Note: the PDK is modified. The flow below ran on ASAP7 with modified .lib files, in which the cells' delays, pin capacitances and power were randomly rescaled. The results are therefore not those of the original ASAP7. The other PDK files (.lef, .gds, wire RC) are unchanged.

File: config.mk
export PLATFORM = asap7
export DESIGN_NAME = system_memory_v3
export DESIGN_NICKNAME = d
export VERILOG_FILES = /design/src/rtl/system_memory_pkg.sv /design/src/rtl/sysmem_out_shifter.sv /design/src/rtl/system_memory_v3.sv
export SDC_FILE = /design/constraint.sdc
export NUM_CORES = 1
export LEC_CHECK = 0
export BC_NLDM_LIB_FILES = /design/modified/asap7sc7p5t_AO_RVT_FF_nldm_211120.lib /design/modified/asap7sc7p5t_INVBUF_RVT_FF_nldm_220122.lib /design/modified/asap7sc7p5t_OA_RVT_FF_nldm_211120.lib /design/modified/asap7sc7p5t_SIMPLE_RVT_FF_nldm_211120.lib /design/modified/asap7sc7p5t_SEQ_RVT_FF_nldm_220123.lib
export BUFFER_PORTS_ARGS = -buffer_cell BUFx4_ASAP7_75t_R
export CAP_MARGIN = 20
export CORE_MARGIN = 3
export CORE_UTILIZATION = 45
export CORNER = BC
export DETAILED_ROUTE_END_ITERATION = 6
export PLACE_DENSITY = 0.73
export SLEW_MARGIN = 40
export SYNTH_ARGS = -nofsm -noshare
export SYNTH_HDL_FRONTEND = slang
export SYNTH_HIERARCHICAL = 1
export SYNTH_MINIMUM_KEEP_SIZE = 0
export SYNTH_SLANG_ARGS = --single-unit
File: constraint.sdc
# times in ps, capacitances in fF
create_clock -name CLK -period 80 [get_ports CLK]
set_input_delay 16 -clock CLK [delete_from_list [all_inputs] [get_ports CLK]]
set_output_delay 16 -clock CLK [all_outputs]
set_load 0.5 [all_outputs]
File: src/rtl/system_memory_pkg.sv
// Shared types for the Game-of-Life cell-state memory: mode encoding and
// the fixed-priority mode decoder (RUN > LOAD > OUTPUT > IDLE).
package system_memory_pkg;

   localparam int unsigned DEFAULT_DATA_SIZE = 5;

   typedef enum logic [1:0] {
      MODE_IDLE   = 2'd0,
      MODE_OUTPUT = 2'd1,
      MODE_LOAD   = 2'd2,
      MODE_RUN    = 2'd3
   } sysmem_mode_e;

   function automatic sysmem_mode_e decode_mode(input logic run,
                                                input logic load,
                                                input logic out_req);
      if (run)
         return MODE_RUN;
      else if (load)
         return MODE_LOAD;
      else if (out_req)
         return MODE_OUTPUT;
      else
         return MODE_IDLE;
   endfunction

endpackage

File: src/rtl/sysmem_out_shifter.sv
// Parallel-load / serial-out shadow register feeding SERIAL_OUT, MSB first.
// Define SYSTEM_MEMORY_OUT_WRAP_EN to rotate the shadow instead of zero-filling.
module sysmem_out_shifter #(
   parameter int unsigned DATA_SIZE = 5
) (
   input  logic                 clk,
   input  logic                 rst_n,
   input  logic                 i_shift,
   input  logic [DATA_SIZE-1:0] i_data,
   output logic                 o_serial
);

   logic [DATA_SIZE-1:0] r_shadow;
   logic                 r_serial;
   logic                 w_fill;

`ifdef SYSTEM_MEMORY_OUT_WRAP_EN
   assign w_fill = r_shadow[DATA_SIZE-1];
`else
   assign w_fill = 1'b0;
`endif

   // Any non-shift cycle reloads from the next memory value and idles the line low
   always_ff @(posedge clk or negedge rst_n) begin
      if (!rst_n) begin
         r_shadow <= '0;
         r_serial <= 1'b0;
      end else if (i_shift) begin
         r_serial <= r_shadow[DATA_SIZE-1];
         r_shadow <= {r_shadow[DATA_SIZE-2:0], w_fill};
      end else begin
         r_shadow <= i_data;
         r_serial <= 1'b0;
      end
   end

   assign o_serial = r_serial;

endmodule

File: src/rtl/system_memory_v3.sv
// Cell-state memory: serial load, parallel load from grid logic, serial read-out.
// Optional read-out wrap via SYSTEM_MEMORY_OUT_WRAP_EN (in sysmem_out_shifter).
module system_memory_v3 #(
   parameter int unsigned DATA_SIZE = 5
) (
   input  logic                 CLK,
   input  logic                 RESET,
   input  logic [DATA_SIZE-1:0] GRID_IN,
   input  logic                 SERIAL_IN,
   input  logic                 LOAD_MODE,
   input  logic                 RUN_MODE,
   input  logic                 OUTPUT_MODE,
   output logic [DATA_SIZE-1:0] SYSTEM_MEM_OUT,
   output logic                 SERIAL_OUT
);

   import system_memory_pkg::*;

   sysmem_mode_e         w_mode;
   logic [DATA_SIZE-1:0] w_mem_next;
   logic [DATA_SIZE-1:0] r_mem;
   logic                 w_shift;

   assign w_mode  = decode_mode(RUN_MODE, LOAD_MODE, OUTPUT_MODE);
   assign w_shift = (w_mode == MODE_OUTPUT);

   // Next-state mux for the stored vector
   always_comb begin
      w_mem_next = r_mem;
      case (w_mode)
         MODE_RUN:  w_mem_next = GRID_IN;
         MODE_LOAD: w_mem_next = {r_mem[DATA_SIZE-2:0], SERIAL_IN};
         default:   w_mem_next = r_mem;
      endcase
   end

   always_ff @(posedge CLK or negedge RESET) begin
      if (!RESET)
         r_mem <= '0;
      else
         r_mem <= w_mem_next;
   end

   sysmem_out_shifter #(
      .DATA_SIZE(DATA_SIZE)
   ) u_out_shifter (
      .clk      (CLK),
      .rst_n    (RESET),
      .i_shift  (w_shift),
      .i_data   (w_mem_next),
      .o_serial (SERIAL_OUT)
   );

   assign SYSTEM_MEM_OUT = r_mem;

endmodule

File: asap7_excerpts/config.mk
# Some lines of asap7/config.mk
# The design's config.mk overrides what is set with ?=.
export DONT_USE_CELLS          = *x1p*_ASAP7* *xp*_ASAP7*
export DONT_USE_CELLS          += SDF* ICG*
export PLACE_DENSITY ?= 0.60
export MIN_ROUTING_LAYER       ?= M2
export MIN_CLK_ROUTING_LAYER   ?= M4
export MAX_ROUTING_LAYER       ?= M7
File: asap7_excerpts/tech.lef
# Some lines of asap7/lef/asap7_tech_1x_201209.lef
LAYER M1
  TYPE ROUTING ;
  DIRECTION VERTICAL ;
  PITCH 0.036 ;
  WIDTH 0.018 ;
END M1
LAYER M2
  TYPE ROUTING ;
  DIRECTION HORIZONTAL ;
  WIDTH 0.018 ;
  PITCH 0.045 0.036 ;
END M2
LAYER M3
  TYPE ROUTING ;
  DIRECTION VERTICAL ;
  PITCH 0.036 ;
  WIDTH 0.018 ;
END M3
LAYER M4
  TYPE ROUTING ;
  DIRECTION HORIZONTAL ;
  PITCH 0.048 ;
  WIDTH 0.024 ;
END M4
LAYER M5
  TYPE ROUTING ;
  DIRECTION VERTICAL ;
  PITCH 0.048 ;
  WIDTH 0.024 ;
END M5
LAYER M6
  TYPE ROUTING ;
  DIRECTION HORIZONTAL ;
  PITCH 0.064 ;
  WIDTH 0.032 ;
END M6
LAYER M7
  TYPE ROUTING ;
  DIRECTION VERTICAL ;
  PITCH 0.064 ;
  WIDTH 0.032 ;
  TYPE ROUTING ;
  DIRECTION VERTICAL ;
END M7
# Some lines of asap7/lef/asap7sc7p5t_28_R_1x_220121a.lef
SITE asap7sc7p5t
  CLASS CORE ;
  SIZE 0.054 BY 0.270 ;
END asap7sc7p5t
File: asap7_excerpts/setRC.tcl
# Some lines of asap7/setRC.tcl
# kohm/um and fF/um, for estimates until the routed wires are extracted.
set_layer_rc -layer M2 -resistance 4.62311E-02 -capacitance 1.84542E-01
set_layer_rc -layer M3 -resistance 3.63251E-02 -capacitance 1.53955E-01
set_layer_rc -layer M4 -resistance 2.03083E-02 -capacitance 1.89434E-01
set_layer_rc -layer M5 -resistance 1.93005E-02 -capacitance 1.71593E-01
set_layer_rc -layer M6 -resistance 1.18619E-02 -capacitance 1.76146E-01
set_layer_rc -layer M7 -resistance 1.25311E-02 -capacitance 1.47030E-01
set_wire_rc -signal -resistance 3.23151E-02 -capacitance 1.73323E-01
set_wire_rc -clock -resistance 5.13971E-02 -capacitance 1.44549E-01
File: asap7_excerpts/modified/cells.lib
/* Modified .lib (not the original ASAP7 values) */
/* Excerpt of the modified library that the flow read. It holds, for a selection of cell families,
   the type with the most instances after synthesis (run 1). It also covers part of the worst setup
   path after synthesis (run 1). Some of that path's arcs have their delay table, with only the
   index points near the path's slews and loads. Where several tables fit an arc's edges, the
   slowest sets its delay; tables that set no delay on this path are left out. Further tables are
   examples, with their first few index points only. All files have the units and conditions of the
   first. Everything else is left out. */
/* /design/modified/asap7sc7p5t_AO_RVT_FF_nldm_211120.lib (modified) */
library (asap7sc7p5t_AO_RVT_FF_nldm_211120) {
  delay_model : table_lookup;
  capacitive_load_unit (1,ff);
  leakage_power_unit : "1pW";
  time_unit : "1ps";
  voltage_unit : "1V";
  nom_voltage : 0.77;
  lu_table_template (delay_template_7x7_x1) {
    variable_1 : input_net_transition;
    variable_2 : total_output_net_capacitance;
  }
  cell (AO21x2_ASAP7_75t_R) {
    area : 0.10206;
    leakage_power () {
      value : 152.122;
    }
    pin (Y) {
      direction : output;
      function : "(A1 * A2) + (B)";
      timing () {
        related_pin : "B";
        timing_sense : positive_unate;
        timing_type : combinational;
        when : "(!A1 * A2)";
        cell_fall (delay_template_7x7_x1) {
          index_1 ("5, 10");
          index_2 ("1.44, 2.88, 5.76");
          values ( \
            "12.9067, 14.67, 17.6018", \
            "13.7069, 15.4763, 18.4056" \
          );
        }
      }
    }
    pin (A1) {
      direction : input;
      capacitance : 0.693991;
    }
    pin (A2) {
      direction : input;
      capacitance : 0.711825;
    }
    pin (B) {
      direction : input;
      capacitance : 0.712108;
    }
  }
}
/* /design/modified/asap7sc7p5t_INVBUF_RVT_FF_nldm_220122.lib (modified) */
library (asap7sc7p5t_INVBUF_RVT_FF_nldm_211120) {
  lu_table_template (delay_template_7x7_x1) {
    variable_1 : input_net_transition;
    variable_2 : total_output_net_capacitance;
  }
  cell (BUFx6f_ASAP7_75t_R) {
    area : 0.1458;
    leakage_power () {
      value : 208.744;
    }
    pin (Y) {
      direction : output;
      function : "A";
      timing () {
        related_pin : "A";
        timing_sense : positive_unate;
        timing_type : combinational;
        cell_rise (delay_template_7x7_x1) {
          index_1 ("5, 10");
          index_2 ("2.88, 5.76");
          values ( \
            "6.59596, 7.5982", \
            "7.52557, 8.52273" \
          );
        }
      }
    }
    pin (A) {
      direction : input;
      capacitance : 1.13319;
    }
  }
  cell (INVx2_ASAP7_75t_R) {
    area : 0.05832;
    leakage_power () {
      value : 86.7591;
    }
    pin (Y) {
      direction : output;
      function : "!A";
      timing () {
        related_pin : "A";
        timing_sense : negative_unate;
        timing_type : combinational;
        cell_rise (delay_template_7x7_x1) {
          index_1 ("5, 10");
          index_2 ("1.44, 2.88");
          values ( \
            "3.91293, 5.4681", \
            "5.02196, 6.82342" \
          );
        }
      }
    }
    pin (A) {
      direction : input;
      capacitance : 1.14879;
    }
  }
}
/* /design/modified/asap7sc7p5t_OA_RVT_FF_nldm_211120.lib (modified) */
library (asap7sc7p5t_OA_RVT_FF_nldm_211120) {
  lu_table_template (delay_template_7x7_x1) {
    variable_1 : input_net_transition;
    variable_2 : total_output_net_capacitance;
  }
  power_lut_template (power_template_7x7_x1) {
    variable_1 : input_transition_time;
    variable_2 : total_output_net_capacitance;
  }
  cell (OA211x2_ASAP7_75t_R) {
    area : 0.11664;
    leakage_power () {
      value : 81.3038;
    }
    pin (Y) {
      direction : output;
      function : "(A1 * B * C) + (A2 * B * C)";
      timing () {
        related_pin : "B";
        timing_sense : positive_unate;
        timing_type : combinational;
        when : "(A1 * A2 * C)";
        cell_fall (delay_template_7x7_x1) {
          index_1 ("5, 10");
          index_2 ("1.44, 2.88");
          values ( \
            "18.6668, 20.7684", \
            "19.8228, 21.922" \
          );
        }
      }
      internal_power () {
        related_pin : "C";
        when : "(!A1 * A2 * B)";
        rise_power (power_template_7x7_x1) {
          index_1 ("5, 10");
          index_2 ("1.44, 2.88, 5.76");
          values ( \
            "0.253965, 0.260604, 0.270822", \
            "0.251609, 0.258024, 0.268331" \
          );
        }
      }
    }
    pin (A1) {
      direction : input;
      capacitance : 0.622341;
    }
    pin (A2) {
      direction : input;
      capacitance : 0.655982;
    }
    pin (B) {
      direction : input;
      capacitance : 0.50257;
    }
    pin (C) {
      direction : input;
      capacitance : 0.51435;
    }
  }
  cell (OA21x2_ASAP7_75t_R) {
    area : 0.10206;
    pin (Y) {
      direction : output;
      function : "(A1 * B) + (A2 * B)";
      timing () {
        related_pin : "A1";
        timing_sense : positive_unate;
        timing_type : combinational;
        cell_fall (delay_template_7x7_x1) {
          index_1 ("5, 10");
          index_2 ("1.44, 2.88");
          values ( \
            "12.4018, 14.2163", \
            "13.1806, 14.9914" \
          );
        }
      }
    }
    pin (A1) {
      direction : input;
      capacitance : 0.711111;
    }
    pin (A2) {
      direction : input;
      capacitance : 0.745763;
    }
    pin (B) {
      direction : input;
      capacitance : 0.731769;
    }
  }
}
/* /design/modified/asap7sc7p5t_SIMPLE_RVT_FF_nldm_211120.lib (modified) */
library (asap7sc7p5t_SIMPLE_RVT_FF_nldm_250407) {
  lu_table_template (delay_template_7x7) {
    variable_1 : input_net_transition;
    variable_2 : total_output_net_capacitance;
  }
  power_lut_template (power_template_7x7) {
    variable_1 : input_transition_time;
    variable_2 : total_output_net_capacitance;
  }
  cell (AND2x2_ASAP7_75t_R) {
    area : 0.08748;
    cell_leakage_power : 116.065;
    leakage_power () {
      value : 116.065;
    }
    pin (Y) {
      direction : output;
      function : "(A * B)";
      timing () {
        related_pin : "A";
        timing_sense : positive_unate;
        timing_type : combinational;
        cell_rise (delay_template_7x7) {
          index_1 ("5, 10, 20");
          index_2 ("1.44, 2.88, 5.76");
          values ( \
            "10.5551, 12.3624, 15.4801", \
            "11.2596, 13.0652, 16.1788", \
            "12.5169, 14.3321, 17.4549" \
          );
        }
      }
    }
    pin (A) {
      direction : input;
      capacitance : 0.559872;
    }
    pin (B) {
      direction : input;
      capacitance : 0.571241;
    }
  }
  cell (NAND2x1_ASAP7_75t_R) {
    area : 0.08748;
    cell_leakage_power : 62.0694;
    leakage_power () {
      value : 62.0694;
    }
    pin (Y) {
      direction : output;
      function : "(!A) + (!B)";
      timing () {
        related_pin : "B";
        timing_sense : negative_unate;
        timing_type : combinational;
        cell_fall (delay_template_7x7) {
          index_1 ("10, 20");
          index_2 ("0.72, 1.44");
          values ( \
            "3.66661, 4.74764", \
            "4.44062, 5.87562" \
          );
        }
      }
      internal_power () {
        related_pin : "B";
        rise_power (power_template_7x7) {
          index_1 ("5, 10, 20");
          index_2 ("0.72, 1.44, 2.88");
          values ( \
            "0.344459, 0.376605, 0.406018", \
            "0.314167, 0.342057, 0.374497", \
            "0.303458, 0.320143, 0.342527" \
          );
        }
      }
    }
    pin (A) {
      direction : input;
      capacitance : 0.960292;
    }
    pin (B) {
      direction : input;
      capacitance : 0.961689;
    }
  }
  cell (NOR2x1_ASAP7_75t_R) {
    area : 0.08748;
    cell_leakage_power : 67.4332;
    leakage_power () {
      value : 67.4332;
    }
    pin (Y) {
      direction : output;
      function : "(!A * !B)";
      timing () {
        related_pin : "A";
        timing_sense : negative_unate;
        timing_type : combinational;
        cell_rise (delay_template_7x7) {
          index_1 ("5, 10");
          index_2 ("0.72, 1.44, 2.88");
          values ( \
            "5.56019, 7.10824, 10.136", \
            "6.55892, 8.15638, 11.1993" \
          );
        }
      }
    }
    pin (A) {
      direction : input;
      capacitance : 1.19838;
    }
    pin (B) {
      direction : input;
      capacitance : 1.21461;
    }
  }
  cell (OR2x2_ASAP7_75t_R) {
    area : 0.08748;
    cell_leakage_power : 114.275;
    leakage_power () {
      value : 114.275;
    }
    pin (Y) {
      direction : output;
      function : "(A) + (B)";
      timing () {
        related_pin : "A";
        timing_sense : positive_unate;
        timing_type : combinational;
        cell_rise (delay_template_7x7) {
          index_1 ("5, 10, 20");
          index_2 ("1.44, 2.88");
          values ( \
            "11.427, 13.3112", \
            "12.6755, 14.5549", \
            "15.0287, 16.908" \
          );
        }
      }
    }
    pin (A) {
      direction : input;
      capacitance : 0.568378;
    }
    pin (B) {
      direction : input;
      capacitance : 0.566322;
    }
  }
  cell (TIEHIx1_ASAP7_75t_R) {
    area : 0.04374;
    cell_leakage_power : 1.25403;
    leakage_power () {
      value : 1.25403;
    }
    pin (H) {
      direction : output;
      function : "1";
    }
  }
}
/* /design/modified/asap7sc7p5t_SEQ_RVT_FF_nldm_220123.lib (modified) */
library (asap7sc7p5t_SEQ_RVT_FF_nldm_220123) {
  lu_table_template (delay_template_7x7) {
    variable_1 : input_net_transition;
    variable_2 : total_output_net_capacitance;
  }
  power_lut_template (passive_power_template_7x1) {
    variable_1 : input_transition_time;
  }
  cell (DFFASRHQNx1_ASAP7_75t_R) {
    area : 0.37908;
    leakage_power () {
      value : 190.671;
    }
    pin (QN) {
      direction : output;
      function : "IQN";
      timing () {
        related_pin : "CLK";
        timing_sense : non_unate;
        timing_type : rising_edge;
        cell_rise (delay_template_7x7) {
          index_1 ("5, 10, 20");
          index_2 ("1.44, 2.88");
          values ( \
            "30.3569, 34.7291", \
            "31.5007, 35.8751", \
            "33.5319, 37.9058" \
          );
        }
      }
    }
    pin (CLK) {
      direction : input;
      capacitance : 0.568562;
      internal_power () {
        when : "(!D * !RESETN * !SETN * !QN)";
        rise_power (passive_power_template_7x1) {
          index_1 ("5, 10, 20");
          values ( \
            "0.357915, 0.352736, 0.34772" \
          );
        }
      }
    }
    pin (D) {
      direction : input;
      capacitance : 0.704475;
    }
    pin (RESETN) {
      direction : input;
      capacitance : 0.907287;
    }
    pin (SETN) {
      direction : input;
      capacitance : 1.31584;
    }
    ff (IQN,IQNN) {
      clear : "!SETN";
      clocked_on : "CLK";
      next_state : "!D";
      preset : "!RESETN";
    }
  }
}
# results with the modified .lib
==> Cells and area after synthesis (run 1), for the excerpt's cell types <==
{ "synth_cell_usage": {"columns": ["lib_cell", "n", "area_um2"], "rows": [
  ["DFFASRHQNx1", 11, 4.170],
  ["NAND2x1", 7, 0.612],
  ["INVx2", 5, 0.292],
  ["OA211x2", 4, 0.467],
  ["AO21x2", 4, 0.408],
  ["BUFx6f", 2, 0.292],
  ["OA21x2", 2, 0.204],
  ["AND2x2", 2, 0.175],
  ["TIEHIx1", 2, 0.087],
  ["NOR2x1", 1, 0.087],
  ["OR2x2", 1, 0.087],
  ["other types (7)", 10, 1.137],
  ["total", 51, 8.019]
]} }

==> Slew, load and delay along the worst setup path after synthesis (run 1) <==
Ideal clock, no wire load.
{ "synth_path_start": {"kind": "register to register", "launch_clk_at_ps": 0.0} }
{ "synth_arcs": {"columns": ["lib_cell", "arc", "edges", "input_transition_ps", "fanout", "output_load_fF", "cell_delay_ps", "t_out_ps"], "rows": [
  ["DFFASRHQNx1", "CLK -> QN", "rise -> rise", 0.0, 3, 2.52, 32.5, 32.5],
  ["NAND2x1", "B -> Y", "rise -> fall", 18.9, 1, 0.49, 3.9, 36.4],
  ["OA211x2", "B -> Y", "fall -> fall", 4.9, 1, 0.71, 17.6, 54.0],
  ["AO21x2", "B -> Y", "fall -> fall", 6.9, 2, 1.41, 13.2, 67.1],
  ["OA21x2", "A1 -> Y", "fall -> fall", 5.8, 1, 0.70, 11.6, 78.7]
]} }
{ "synth_path_end": {"arrival_ps": 78.7, "required_ps": 76.4, "setup_slack_ps": -2.3} }

# results with the modified .lib
==> results of run 1 <==
## layout make-up
class / instances / area share [%]
flip-flops and latches: 11 / 34.8
clock buffers: 4 / 2.56
tie cells: 11 / 4.02
inverters: 9 / 4.99
well taps: 28 / 6.82
repair buffers: 27 / 22.7
multi-input cells: 27 / 24.1
## layer usage
metal	track usage (%)	up-vias	part of all wire [%]
M1	-	223	-
M2	3.39	297	26
M5	1.55	0	9.3
M7	0	-	0
M6	0	0	0
M4	2.13	14	13
M3	4.51	32	51
## kinds of logic (layout without fill, tap and decap cells)
group / Yosys count / in the layout / synth area share [%]
buf+inv: 11 / 40 / 10.9
flops: 11 / 11 / 52.0
other cells: 2 / 11 / 1.09
simple gates: 14 / 14 / 16.7
compound gates: 13 / 13 / 19.3
## critical path, stage by stage, from the launching register on
cell and delay [ps]:
DFFASRHQNx1 31, BUFx3 8, NAND2x1 3, OA211x2 18, AO21x2 13, OA21x2 12
## where the power goes
part           switching, mW  internal (mW)
clock network         0.0715         0.0624
logic                 0.0595         0.0873
registers             0.0125          0.202
## cell usage in the layout (no fill, tap or decap)
cell,count
AND3x1,1
AO21x2,4
INVx6,1
BUFx4f,5
NAND2x1,7
OA21x2,2
OAI21x1,2
OR2x2,1
BUFx3,10
AND2x2,2
NAND2x2,2
INVx1,1
INVx4,1
TIEHIx1,11
BUFx2,4
OA211x2,4
NOR2x1,1
BUFx4,11
INVx2,6
AO31x2,1
DFFASRHQNx1,11
BUFx6f,1
## how the worst max path moves through the flow
stage | end | slack (ps) | depth (start not counted)
global route | u_out_shifter/r_shadow[1] | -10 | 5
global placement | u_out_shifter/r_shadow[4] | -3 | 5
floorplan | u_out_shifter/r_shadow[1] | -2 | 4
detailed placement | u_out_shifter/r_shadow[1] | -4 | 4
finish | u_out_shifter/r_shadow[1] | -8 | 5
CTS | u_out_shifter/r_shadow[1] | -7 | 5
## state kept, by name, indices dropped and copies added (netlist names)
name	cells
SYSTEM_MEM_OUT	5
u_out_shifter/r_shadow	5
u_out_shifter/o_serial	1
## through the flow
stage          std cells  worst slack, ps
2_1_floorplan         60            -2.33
3_3_place_gp         107            -3.04
3_5_place_dp         107            -3.80
4_1_cts              117            -7.00
5_1_grt              117            -9.81
6_report             117            -7.83
## what timing repair did
| action | 4_1_cts | 5_1_grt |
|---|---|---|
| hold endpoints to repair | 11 | 0 |
| endpoints found under the setup margin | 8 | 13 |
| setup buffers | 5 | 0 |
| pin swaps | 3 | 5 |
| hold buffers | 1 | 0 |
| gates resized for setup | 5 | 1 |
==> results.json, run 1 <==
{
  "crit_path_start": "SYSTEM_MEM_OUT[0]",
  "netlist_instances": 51,
  "dieHeight_um": 10.2,
  "diodes": 0,
  "maxCapViolations": 0,
  "clock-sinks": 11,
  "grt_pass1_wl_um": 286,
  "m2Wirelength_um": 47,
  "min_period_ps": 87.8,
  "hold_violations": 0,
  "grt_use_total_pct": 2.33,
  "cp.arrival_ps": 102,
  "die_w_um": 10.2,
  "slew_violations": 0,
  "clk_pin_slew_worst_paths_ps": 10,
  "async_flop_share_pct": 100,
  "portBuffers": 16,
  "ys_top_cells_by_count": "11 x DFFASRHQNx1, 7 x NAND2x1, 5 x INVx2, 4 x AO21x2, 4 x OA211x2",
  "dr.pass1.iters": 2,
  "place_congestion": 0.488,
  "r2r_start": "SYSTEM_MEM_OUT[0]",
  "cts_max_level": 1,
  "crit_type": "flop to flop",
  "synth_area_leaders": "DFFASRHQNx1 52%, NAND2x1 7.6%, OA211x2 5.8%",
  "place.detailed.hpwl_um": 156,
  "grt_pass1_vias": 600,
  "wl_um": 182,
  "ir_drop_v": 0.00936,
  "n_fill_cell": 88,
  "routedWlPerCell_um": 1.56,
  "row_count": 14,
  "p_leak_nw": 5.68,
  "worstMarginPinSlew_ps": 18.7,
  "area_growth_pct": 49.3,
  "ios": 17,
  "holdWs_ps": 2.53,
  "via_per_inst": 4.84,
  "critPathRequiredTime_ps": 95,
  "finalPower_mw": 0.496,
  "status": "finished, violations left",
  "clk_path_buf_depth": 2,
  "multiInputGateArea_um2": 2.89,
  "ys_seq_area_share_pct": 52.0,
  "cp_max_fo": 2,
  "coreArea_um2": 15.7,
  "post_dp_cell_area_um2": 11.1,
  "reg2reg_to": "u_out_shifter/r_shadow[1]",
  "hp-class": "input port to async pin",
  "wl_m3_um": 93,
  "yosysMostFrequentCell": "DFFASRHQNx1",
  "fin_worst_skew_ps": 1.04,
  "ff_latch_area_um2": 4.17,
  "synth.avg_cell_area_um2": 0.157,
  "yosys_most_used_dff": "DFFASRHQNx1",
  "cp-start-kind": "flop",
  "slew_headroom_pct": 94.1,
  "r2r_setup_slack_ps": -8,
  "power.density_nw_per_um2": 41400,
  "rsz0062_at_grt": "true",
  "period_share_pct": 110,
  "synth_area_leader_cell": "DFFASRHQNx1",
  "final_area_um2": 12.0,
  "tritoncts": "built",
  "layout.nets": 101,
  "fin_util_pct": 76.2,
  "grt-ovfl-total": 0,
  "syn_area_um2": 8.02,
  "drtIter0Drc": 2,
  "drtAntennaViolNets": 0,
  "setup_viol": 12,
  "finalWorstSetupSlack_ps": -7.83,
  "cts_inserted_buffers": 3,
  "synth-seq-cells": 11,
  "start_util_pct": 51.0,
  "grt_max_degree": 12,
  "cts-root-buf": "BUFx2",
  "num_vias": 566,
  "ys_warn_count": 33,
  "synth_cell_type_count": 18,
  "max_freq_ghz": 11.4,
  "drive_above_1_share_pct": 61.8,
  "rr_worst_depth": 5,
  "m4_length_um": 24,
  "drcViolationCount": 0,
  "end_kind": "flop",
  "dieArea_um2": 104,
  "finalSetupTns_ps": -35.7,
  "post-synth-top-area-fraction_pct": 52.0,
  "insertion_delay_ps": 17,
  "violations": "negative setup slack"
}
No activity file was read; power rests on OpenSTA's default activity.
==> run 2: changes to the inputs <==
--- a/config.mk
+++ b/config.mk
@@ -9,10 +9,10 @@
 export BUFFER_PORTS_ARGS = -buffer_cell BUFx4_ASAP7_75t_R
 export CAP_MARGIN = 20
 export CORE_MARGIN = 3
-export CORE_UTILIZATION = 45
+export CORE_UTILIZATION = 50
 export CORNER = BC
 export DETAILED_ROUTE_END_ITERATION = 6
-export PLACE_DENSITY = 0.73
+export PLACE_DENSITY = 0.77
 export SLEW_MARGIN = 40
 export SYNTH_ARGS = -nofsm -noshare
 export SYNTH_HDL_FRONTEND = slang
==> constraint.sdc (replaced) <==
# times in ps, capacitances in fF
create_clock -name CLK -period 95 [get_ports CLK]
set_input_delay 19 -clock CLK [delete_from_list [all_inputs] [get_ports CLK]]
set_output_delay 19 -clock CLK [all_outputs]
set_load 0.5 [all_outputs]
# results with the modified .lib
==> run 2 against run 1 <==
  * The run now ends clean
  * Routed wire length shrank 11%
  * Core utilization increased by 3.6 points
  * Combinational power down 29%
  * Sequential power is 15% lower
  * Count of clock-buffer cells in the layout is the same
  * Cell count fell by 9.4%
  * Worst hold slack improved by 2.8 ps
  * Power is 19% lower
  * Critical endpoint is now SYSTEM_MEM_OUT[0]
  * Largest power group unchanged
  * Highest routed layer unchanged
==> results.json, run 2 (synthesized netlist as in run 1, its figures left out) <==
{
  "place_congestion": 0.489,
  "slew_headroom_pct": 89.0,
  "grt_pass1_wl_um": 259,
  "grt_max_degree": 12,
  "routedWlPerCell_um": 1.53,
  "fin_util_pct": 79.8,
  "crit_type": "flop to primary output",
  "cts-root-buf": "BUFx2",
  "power.share.clock_pct": 28.3,
  "wl_um": 162,
  "cp_max_fo": 3,
  "drtIter0Drc": 14,
  "row_count": 13,
  "dieArea_um2": 100,
  "via_per_inst": 4.82,
  "cp-start-kind": "flop",
  "max_freq_ghz": 11.2,
  "switching_share_pct": 29.1,
  "layout.nets": 92,
  "maxCapViolations": 0,
  "grt-ovfl-total": 0,
  "portBuffers": 16,
  "path_delay_family": "flip-flops",
  "internal_power_mw": 0.284,
  "clk_path_buf_depth": 2,
  "die_w_um": 10.0,
  "dieHeight_um": 10.0,
  "place.detailed.hpwl_um": 145,
  "cts_inserted_buffers": 3,
  "hp-class": "input port to async pin",
  "min_period_ps": 89.2,
  "power.density_nw_per_um2": 36200,
  "grt_use_total_pct": 2.20,
  "drcViolationCount": 0,
  "m4_length_um": 21,
  "num_vias": 511,
  "worstMarginPinSlew_ps": 35.3,
  "fin_worst_skew_ps": 1.28,
  "slew_violations": 0,
  "tritoncts": "built",
  "critPathRequiredTime_ps": 76,
  "pwr-share-seq_pct": 45.5,
  "max_stage_delay_ps": 36,
  "coreArea_um2": 13.8,
  "wl_m3_um": 66,
  "cts_max_level": 1,
  "clk_pin_slew_worst_paths_ps": 10,
  "grt_pass1_vias": 569,
  "final_cell_mix": "16 x BUFx4, 11 x DFFASRHQNx1, 11 x TIEHIx1",
  "cp.arrival_ps": 70,
  "diodes": 0,
  "drive_above_1_share_pct": 56.3,
  "end_kind": "primary output",
  "hold_violations": 0,
  "p_leak_nw": 5.12,
  "insertion_delay_ps": 17,
  "path_buf_inv": 2,
  "net-switching-power_mw": 0.117,
  "period_share_pct": 93.9,
  "slowest_stage": "DFFASRHQNx1",
  "drtAntennaViolNets": 0,
  "dr.pass1.iters": 2,
  "ios": 17,
  "rsz0062_at_grt": "false",
  "clock-sinks": 11,
  "start_util_pct": 58.0,
  "top_layer": "M5",
  "area_growth_pct": 37.6,
  "setup_viol": 0,
  "finalSetupTns_ps": 0,
  "ir_drop_v": 0.0106,
  "status": "complete, no violations",
  "m2Wirelength_um": 54,
  "crit_path_cell_trace": "INVx1 -> BUFx4",
  "final_common_cell": "BUFx4",
  "combPwrFrac_pct": 26.2
}
run 2: cell count changes in the layout (fill, tap and decap cells not counted):
| cell | delta |
|---|---|
| BUFx4 | +5 |
| BUFx3 | -9 |
| BUFx4f | -5 |
| INVx1 | +1 |
| INVx2 | -1 |
run 2: per-layer routing:
metal	track usage, %	vias to the layer above
M5	1.55	0
M2	3.53	269
M6	0	0
M7	0	-
M3	3.59	26
M4	2.39	11
M1	-	205
run 2: final timing paths:
kind	cells past startpoint	slack, ps	to	from
max in group asynchronous	2	80	SYSTEM_MEM_OUT[1]	RESET
worst max-delay path	2	6	SYSTEM_MEM_OUT[0]	SYSTEM_MEM_OUT[0]
worst max register to register	4	7	u_out_shifter/r_shadow[1]	SYSTEM_MEM_OUT[0]
worst min register to register	1	24	u_out_shifter/o_serial	u_out_shifter/r_shadow[4]
worst min-delay path	2	5	SYSTEM_MEM_OUT[3]	RESET
min in group CLK	2	15	SYSTEM_MEM_OUT[1]	GRID_IN[1]
run 2: stage by stage:
step | hold WS [ps] | cell area [um2] | cells | worst slack (ps) | total power, mW
finish | 5.29 | 11.0 | 106 | 5.79 | 0.400
global route | 4.74 | 11.0 | 106 | 3.69 | 0.412
CTS | 5.57 | 11.0 | 106 | 5.75 | 0.402
detailed placement | 19.7 | 10.7 | 101 | 3.17 | 0.290
global placement | 19.4 | 10.7 | 101 | 4.97 | 0.289
floorplan | 6.32 | 8.41 | 60 | 12.7 | 0.253
run 2: timing repair:
| item | in CTS | in global routing |
|---|---|---|
| resized for setup | 0 | 0 |
| hold buffers | 1 | 0 |
| endpoints found under the hold margin | 7 | 0 |
| setup buffers | 0 | 0 |
run 2: power by group through the flow:
| stage | clock network [mW] | registers (mW) | logic [mW] |
|---|---|---|---|
| 5_1_grt | 0.119 | 0.183 | 0.110 |
| 3_3_place_gp | 0 | 0.185 | 0.105 |
| 4_1_cts | 0.113 | 0.182 | 0.106 |
| 3_5_place_dp | 0 | 0.185 | 0.105 |
| 2_1_floorplan | 0 | 0.183 | 0.0702 |
| 6_report | 0.113 | 0.182 | 0.105 |
run 2: cell type report:
cell class | count | area, um2
multi-input cells | 27 | 2.89
fillers | 72 | 2.80
flip-flops and latches | 11 | 4.17
tie cells | 11 | 0.481
clock buffers | 4 | 0.306
repair buffers | 18 | 1.85
well taps | 26 | 0.758
inverters | 9 | 0.583
==> run 3: changes to the inputs <==
--- a/config.mk
+++ b/config.mk
@@ -8,11 +8,11 @@
 export BC_NLDM_LIB_FILES = /design/modified/asap7sc7p5t_AO_RVT_FF_nldm_211120.lib /design/modified/asap7sc7p5t_INVBUF_RVT_FF_nldm_220122.lib /design/modified/asap7sc7p5t_OA_RVT_FF_nldm_211120.lib /design/modified/asap7sc7p5t_SIMPLE_RVT_FF_nldm_211120.lib /design/modified/asap7sc7p5t_SEQ_RVT_FF_nldm_220123.lib
 export BUFFER_PORTS_ARGS = -buffer_cell BUFx4_ASAP7_75t_R
 export CAP_MARGIN = 20
-export CORE_MARGIN = 3
-export CORE_UTILIZATION = 50
+export CORE_AREA = 3 3 7.1 7.3
 export CORNER = BC
 export DETAILED_ROUTE_END_ITERATION = 6
-export PLACE_DENSITY = 0.77
+export DIE_AREA = 0 0 10.1 10.3
+export PLACE_DENSITY = 0.76
 export SLEW_MARGIN = 40
 export SYNTH_ARGS = -nofsm -noshare
 export SYNTH_HDL_FRONTEND = slang
==> constraint.sdc (replaced) <==
# times in ps, capacitances in fF
create_clock -name CLK -period 110 [get_ports CLK]
set_input_delay 22 -clock CLK [delete_from_list [all_inputs] [get_ports CLK]]
set_output_delay 22 -clock CLK [all_outputs]
set_load 0.5 [all_outputs]
# results with the modified .lib
==> run 3 against run 2 <==
  * Flip-flop and latch count unchanged
  * Combinational power decreased by 16%
  * Setup slack improved by 12 ps
  * Sequential power decreased by 14%
  * Non-clock buffer count decreased by 2
  * Design area decreased by 0.93%
  * Critical endpoint unchanged
  * Largest power group unchanged
==> results.json, run 3 (synthesized netlist as in run 1, its figures left out) <==
{
  "status": "complete, no violations",
  "p_leak_nw": 4.99,
  "r2r_start": "SYSTEM_MEM_OUT[0]",
  "ios": 17,
  "diodes": 0,
  "cp_max_fo": 3,
  "area_growth_pct": 36.4,
  "cts_inserted_buffers": 3,
  "use_m3_pct": 3.04,
  "clock-sinks": 11,
  "num_vias": 506,
  "grt_pass1_wl_um": 246,
  "cts_resized": 0,
  "power.density_nw_per_um2": 31300,
  "fin_worst_skew_ps": 1.14,
  "wl_um": 160,
  "drive_above_1_share_pct": 55.1,
  "min_period_ps": 92.2,
  "dr.pass1.iters": 2,
  "end_kind": "primary output",
  "ctsHoldBuffers": 0,
  "die_w_um": 10.1,
  "final_cell_mix": "16 x BUFx4, 11 x DFFASRHQNx1, 11 x TIEHIx1",
  "dieArea_um2": 104,
  "slew_headroom_pct": 89.3,
  "hold_violations": 0,
  "grt_use_total_pct": 1.94,
  "drtIter0Drc": 18,
  "cp-start-kind": "flop",
  "routedWlPerCell_um": 1.48,
  "crit_type": "flop to primary output",
  "tritoncts": "built",
  "cts_max_level": 1,
  "insertion_delay_ps": 17,
  "holdWs_ps": 2.75,
  "ff_latch_area_um2": 4.17,
  "drtAntennaViolNets": 0,
  "finalSetupTns_ps": 0,
  "row_count": 15,
  "layout.nets": 90,
  "multiInputGateArea_um2": 2.89,
  "rsz0062_at_grt": "false",
  "clk_path_buf_depth": 2,
  "max_freq_ghz": 10.8,
  "hp-class": "input port to async pin",
  "dieHeight_um": 10.3,
  "start_util_pct": 48.9,
  "grt-ovfl-total": 0,
  "drcViolationCount": 0,
  "coreArea_um2": 16.4,
  "final_common_cell": "BUFx4",
  "n_fill_cell": 98,
  "grt_max_degree": 12,
  "worstMarginPinSlew_ps": 34.4,
  "use_m4_pct": 2.40,
  "via_per_inst": 4.69,
  "place_congestion": 0.490,
  "m2_usage_pct": 3.33,
  "place.detailed.hpwl_um": 141,
  "cts-root-buf": "BUFx2",
  "critPathRequiredTime_ps": 88,
  "clk_pin_slew_worst_paths_ps": 9,
  "cp.arrival_ps": 70,
  "setup_viol": 0,
  "portBuffers": 16,
  "period_share_pct": 83.8,
  "slew_violations": 0,
  "grt_pass1_vias": 488,
  "grt_most_used_layer": "M2",
  "ir_drop_v": 0.00791,
  "postCtsSetupBuffers": 0,
  "maxCapViolations": 0,
  "crit_path_start": "SYSTEM_MEM_OUT[0]",
  "rr_worst_depth": 4
}
-- run 3: cell types whose count changed in the layout (fill, tap and decap cells not counted), sizes merged --
cell  delta
BUF      -2
-- run 3: metal layers --
metal / wire (um) / vias to the layer above
M1: - / 201
M2: 50 / 268
M3: 64 / 27
M4: 31 / 10
M5: 13 / 0
M6: 0 / 0
M7: 0 / -
-- run 3: per-stage QoR --
step / worst slack, ps / cells / util, % / power [mW] / instance area [um2]
3_3_place_gp: 15.3 / 104 / 64.8 / 0.248 / 10.6
4_1_cts: 16.9 / 108 / 66.7 / 0.345 / 10.9
5_1_grt: 15.5 / 108 / 66.7 / 0.352 / 10.9
3_5_place_dp: 14.0 / 104 / 64.8 / 0.249 / 10.6
2_1_floorplan: 27.7 / 60 / - / 0.219 / 8.41
6_report: 17.8 / 108 / 66.7 / 0.343 / 10.9
-- run 3: worst paths after layout --
check / endpoint / slack [ps]
max: SYSTEM_MEM_OUT[0] / 18
min in group CLK: SYSTEM_MEM_OUT[1] / 17
max reg2reg: u_out_shifter/r_shadow[1] / 23
max in group asynchronous: SYSTEM_MEM_OUT[3] / 98
min reg2reg: u_out_shifter/o_serial / 25
min: u_out_shifter/o_serial / 3
-- run 3: area by class of cell --
| cell class | count | area share [%] |
|---|---|---|
| Sequential cell | 11 | 38.1 |
| Multi-Input combinational cell | 27 | 26.4 |
| Timing Repair Buffer | 16 | 14.9 |
| Tap cell | 30 | 8.00 |
| Inverter | 9 | 5.33 |
| Tie cell | 11 | 4.40 |
| Clock buffer | 4 | 2.80 |
-- run 3: report_power, final --
group | total [mW] | switching (mW) | internal [mW]
Sequential | 0.157 | 0.00998 | 0.147
Clock | 0.0977 | 0.0522 | 0.0454
Combinational | 0.0877 | 0.0374 | 0.0503
-- run 3: worst max-delay path, stage by stage (launching register included) --
cell and delay (ps):
DFFASRHQNx1 37, INVx1 7, BUFx4 10
